===== src/rtl/bin_fc_seq.sv =====
// Sequential binary-weight fully-connected layer: LANES inputs per cycle into
// OUTPUT_DIM accumulators, then shift+saturate (or sign if BIN_FC_SIGN_ACT_EN).
module bin_fc_seq #(
    parameter int INPUT_DIM  = 16,
    parameter int OUTPUT_DIM = 8,
    parameter int BIT_CNT    = 8,
    parameter int LANES      = 4,
    parameter int SHIFT      = 0
) (
    input  logic                                   clk,
    input  logic                                   rst_n,
    input  logic                                   in_valid,
    output logic                                   in_ready,
    input  logic [INPUT_DIM-1:0][BIT_CNT-1:0]      value_in,
    input  logic [OUTPUT_DIM-1:0][INPUT_DIM-1:0]   weight,
    output logic                                   out_valid,
    input  logic                                   out_ready,
    output logic [OUTPUT_DIM-1:0][BIT_CNT-1:0]     value_out,
    output logic                                   busy
);

    localparam int ACC_W  = BIT_CNT + $clog2(INPUT_DIM) + 1;
    localparam int K      = INPUT_DIM / LANES;
    localparam int BEAT_W = (K > 1) ? $clog2(K) : 1;
    localparam logic [BEAT_W-1:0] LAST_BEAT = BEAT_W'(K - 1);

    localparam logic [1:0] S_IDLE  = 2'd0;
    localparam logic [1:0] S_ACCUM = 2'd1;
    localparam logic [1:0] S_DONE  = 2'd2;

    generate
        if ((INPUT_DIM % LANES) != 0) begin : g_lanes_check
            $error("bin_fc_seq: LANES must divide INPUT_DIM");
        end
    endgenerate

    logic [1:0]                               state;
    logic [BEAT_W-1:0]                        beat_cnt;
    logic [INPUT_DIM-1:0][BIT_CNT-1:0]        x_reg;
    logic [OUTPUT_DIM-1:0][INPUT_DIM-1:0]     w_reg;
    logic signed [ACC_W-1:0]                  acc      [OUTPUT_DIM];
    logic signed [ACC_W-1:0]                  beat_sum [OUTPUT_DIM];
    logic signed [ACC_W-1:0]                  lane_ext [LANES];
    logic [OUTPUT_DIM-1:0][BIT_CNT-1:0]       result;

    assign in_ready = (state == S_IDLE);
    assign busy     = (state == S_ACCUM) || (state == S_DONE);

    // Latched operands shift down by one beat each cycle, so the current beat
    // always sits in the low LANES elements and no variable indexing is needed.
    genvar gl;
    generate
        for (gl = 0; gl < LANES; gl++) begin : g_lane
            assign lane_ext[gl] = {{(ACC_W-BIT_CNT){x_reg[gl][BIT_CNT-1]}}, x_reg[gl]};
        end
    endgenerate

    always_comb begin
        for (int o = 0; o < OUTPUT_DIM; o++) begin
            beat_sum[o] = '0;
            for (int l = 0; l < LANES; l++) begin
                if (w_reg[o][l]) begin
                    beat_sum[o] = beat_sum[o] + lane_ext[l];
                end else begin
                    beat_sum[o] = beat_sum[o] - lane_ext[l];
                end
            end
        end
    end

`ifdef BIN_FC_SIGN_ACT_EN
    always_comb begin
        for (int o = 0; o < OUTPUT_DIM; o++) begin
            result[o] = acc[o][ACC_W-1] ? {BIT_CNT{1'b1}} : BIT_CNT'(1);
        end
    end
`else
    localparam logic signed [ACC_W-1:0] SAT_MAX =
        {{(ACC_W-BIT_CNT+1){1'b0}}, {(BIT_CNT-1){1'b1}}};
    localparam logic signed [ACC_W-1:0] SAT_MIN =
        {{(ACC_W-BIT_CNT+1){1'b1}}, {(BIT_CNT-1){1'b0}}};

    logic signed [ACC_W-1:0] shifted [OUTPUT_DIM];

    always_comb begin
        for (int o = 0; o < OUTPUT_DIM; o++) begin
            shifted[o] = acc[o] >>> SHIFT;
            if (shifted[o] > SAT_MAX) begin
                result[o] = SAT_MAX[BIT_CNT-1:0];
            end else if (shifted[o] < SAT_MIN) begin
                result[o] = SAT_MIN[BIT_CNT-1:0];
            end else begin
                result[o] = shifted[o][BIT_CNT-1:0];
            end
        end
    end
`endif

    always_ff @(posedge clk or negedge rst_n) begin
        if (!rst_n) begin
            state     <= S_IDLE;
            beat_cnt  <= '0;
            x_reg     <= '0;
            w_reg     <= '0;
            out_valid <= 1'b0;
            value_out <= '0;
            for (int o = 0; o < OUTPUT_DIM; o++) begin
                acc[o] <= '0;
            end
        end else begin
            case (state)
                S_IDLE: begin
                    if (in_valid) begin
                        x_reg    <= value_in;
                        w_reg    <= weight;
                        beat_cnt <= '0;
                        for (int o = 0; o < OUTPUT_DIM; o++) begin
                            acc[o] <= '0;
                        end
                        state <= S_ACCUM;
                    end
                end
                S_ACCUM: begin
                    for (int o = 0; o < OUTPUT_DIM; o++) begin
                        acc[o]   <= acc[o] + beat_sum[o];
                        w_reg[o] <= w_reg[o] >> LANES;
                    end
                    x_reg <= x_reg >> (LANES * BIT_CNT);
                    if (beat_cnt == LAST_BEAT) begin
                        beat_cnt <= '0;
                        state    <= S_DONE;
                    end else begin
                        beat_cnt <= beat_cnt + 1'b1;
                    end
                end
                S_DONE: begin
                    // First DONE cycle registers the result; then hold until taken.
                    if (!out_valid) begin
                        value_out <= result;
                        out_valid <= 1'b1;
                    end else if (out_ready) begin
                        out_valid <= 1'b0;
                        state     <= S_IDLE;
                    end
                end
                default: begin
                    state <= S_IDLE;
                end
            endcase
        end
    end

endmodule

===== config.mk =====
export PLATFORM = asap7
export DESIGN_NAME = bin_fc_seq
export DESIGN_NICKNAME = d
export VERILOG_FILES = /design/src/rtl/bin_fc_seq.sv
export SDC_FILE = /design/constraint.sdc
export NUM_CORES = 2
export LEC_CHECK = 0
export ABC_AREA = 0
export CORE_MARGIN = 0.75
export CORE_UTILIZATION = 26
export CORNER = TC
export CTS_CLUSTER_DIAMETER = 5
export DETAILED_ROUTE_END_ITERATION = 8
export DONT_BUFFER_PORTS = 1
export PLACE_DENSITY_LB_ADDON = 0.08
export SLEW_MARGIN = 25
export SYNTH_ARGS = -nofsm -noshare
export SYNTH_HDL_FRONTEND = slang
export SYNTH_SLANG_ARGS = --single-unit

===== constraint.sdc =====
# times in ps, capacitances in fF
create_clock -name clk -period 2310 [get_ports clk]
set_input_delay 231 -clock clk [delete_from_list [all_inputs] [get_ports clk]]
set_output_delay 231 -clock clk [all_outputs]
set_load 1 [all_outputs]

==> flow_summary.json <==
{
  "die_width_um": 45.53,
  "cts_setup_buffers": 0,
  "wl_m3_um": 7272,
  "cap_violations": 0,
  "ys_types": 50,
  "dpl-instance-area_um2": 519.9,
  "clk_latency_ps": 106,
  "grt_usage_pct": 9.296,
  "grt_pass1_wl_um": 22660,
  "fillers": 8866,
  "multi_input_area_um2": 296.6,
  "cts_tree": "done",
  "ios": 327,
  "drive_gt1_share_pct": 25.68,
  "drt-total-wl_um": 16300,
  "max_slew_margin_pct": 24.77,
  "synthTopCellsByCount": "581 x INVx1, 429 x DFFASRHQNx1, 428 x AO21x1",
  "final_max_slew_viol_count": 0,
  "fin_nets": 4493,
  "synth_area_leader_cell": "DFFASRHQNx1",
  "gp_congestion": 0.5915,
  "hold_buffers": 0,
  "rows": 162,
  "dieArea_mm2": 0.002073,
  "grt_max_degree": 190,
  "max_freq_mhz": 846.2,
  "first_global_vias": 31510,
  "io_buffers": 0,
  "path_clk_slew_ps": 11,
  "synth_top_area_share_pct": 32.26,
  "skew_ps": 16.59,
  "ys_ff_latch": 429,
  "start_kind": "register",
  "crit_arrival_ps": 1254,
  "cp.required_ps": 2382,
  "tightest_slew_ps": 240.7,
  "rsz0062_at_grt": "no",
  "finish.instance_area_um2": 583.3,
  "antenna_cells": 0,
  "grt-ovfl-total": 0,
  "ant_nets": 0,
  "synth.area.top_cells": "DFFASRHQNx1 32%, AO22x1 8.3%, AO21x1 7.4%",
  "core-area_mm2": 0.001925,
  "clock-sinks": 429,
  "initial_utilization_pct": 26.19,
  "avgSynthCellArea_um2": 0.1355,
  "syn_to_final_growth_pct": 15.73,
  "hold_class": "reg -> reg",
  "htreeDepth": 3,
  "fin_crit_sh_pct": 51.16,
  "outcome": "finished clean",
  "m2Wirelength_um": 7212,
  "dp_hpwl_um": 11930,
  "largest_reg_flops": 128,
  "vias": 36420,
  "cts-root-buf": "BUFx16f",
  "synth_seq_area_share_pct": 32.26,
  "syn_area_um2": 504.1,
  "yosys_warnings": 1,
  "syn_inst": 3721,
  "m4WireLength_um": 1285,
  "clk_path_buf_depth": 3,
  "cp-end-kind": "register",
  "hold_viol_final": 0,
  "layout_min_cycle_time_ps": 1182,
  "viasPerCell": 8.011,
  "routedWlPerCell_um": 3.586,
  "synth_ff_type": "DFFASRHQNx1",
  "drtIter0Drc": 667,
  "synth.most_common_cell": "INVx1",
  "regArea_um2": 162.6,
  "final.setup.tns_ps": 0,
  "route.detailed.drc": 0,
  "cts_resized": 0,
  "setup_viol": 0,
  "die_h_um": 45.53,
  "crit_type": "reg -> reg",
  "dr.pass1.iters": 5,
  "fin_util_pct": 30.30,
  "worstPathMaxFanout": 10,
  "numCtsBuffers": 108,
  "synthArstFlopShare_pct": 100.0
}
per-stage QoR:
| stage | hold WS [ps] | setup slack [ps] | std cells |
|---|---|---|---|
| floorplan | 54.77 | 1258 | 4149 |
| detailed placement | 57.38 | 1132 | 4337 |
| global route | 58.75 | 1078 | 4546 |
| CTS | 57.32 | 1121 | 4537 |
| global placement | 56.94 | 1140 | 4337 |
| finish | 56.56 | 1128 | 4546 |
final cells by class:
class / instances / area share, %
Clock buffer: 165 / 9.445
Clock inverter: 35 / 0.7698
Inverter: 581 / 4.366
Multi-Input combinational cell: 2458 / 50.84
Sequential cell: 429 / 27.88
Tap cell: 406 / 2.029
Tie cell: 429 / 3.217
Timing Repair Buffer: 43 / 1.455
routing by layer:
metal / global-route usage [%] / part of all wire [%] / vias to the layer above
M3: 17.06 / 45 / 1690
M1: - / - / 12610
M5: 2.189 / 3.3 / 0
M2: 23.39 / 44 / 21820
M7: 0 / 0 / -
M6: 0 / 0 / 0
M4: 3.117 / 7.9 / 306
layout by cell type, fill, tap and decap left out, types with 76 or more instances in the layout:
cell	count
INVx1	579
DFFASRHQNx1	429
TIEHIx1	429
AO21x1	427
AO22x1	320
XNOR2x2	225
NAND2x1	186
FAx1	183
AND2x2	169
OA21x2	145
MAJx2	124
BUFx24	110
AO32x1	92
OAI21x1	76
path summary, 6_finish.rpt:
path	from	end	slack (ps)	cells past startpoint
max	lane_ext[39]	acc[38]	1128	27
min	x_reg[71]	x_reg[71]	57	1
max reg2reg	lane_ext[39]	acc[38]	1128	27
min reg2reg	x_reg[71]	x_reg[71]	57	1
max in group asynchronous	rst_n	x_reg[92]	1800	3
min in group asynchronous	rst_n	value_out[13]	110	0
worst max-delay path, cell delays in order (launching register included):
cell and delay, ps:
DFFASRHQNx1 99, INVx1 58, AND2x2 30, XNOR2x2 37, FAx1 22, INVx1 21, FAx1 26, INVx1 28
FAx1 71, FAx1 34, INVx1 19, FAx1 45, FAx1 159, OR4x1 56, OA211x2 40, AO21x1 40
NAND3x1 31, AOI21x1 14, OR5x1 51, OR4x1 48, AND2x2 28, FAx1 37, OA211x2 37, AO21x1 17
INVx1 17, AND5x1 34, OR3x1 32, AOI22x1 15
logic make-up after synthesis:
group	share of synthesized area, %
buf+inv	8.897
fa+ha+maj	10.64
other cells	0.008677
xor+xnor	8.689
simple gates	11.32
compound gates	28.18
flops	32.26
Power is not shown: default switching activity piles up to over one toggle a cycle in this logic, so the estimate is an artifact.
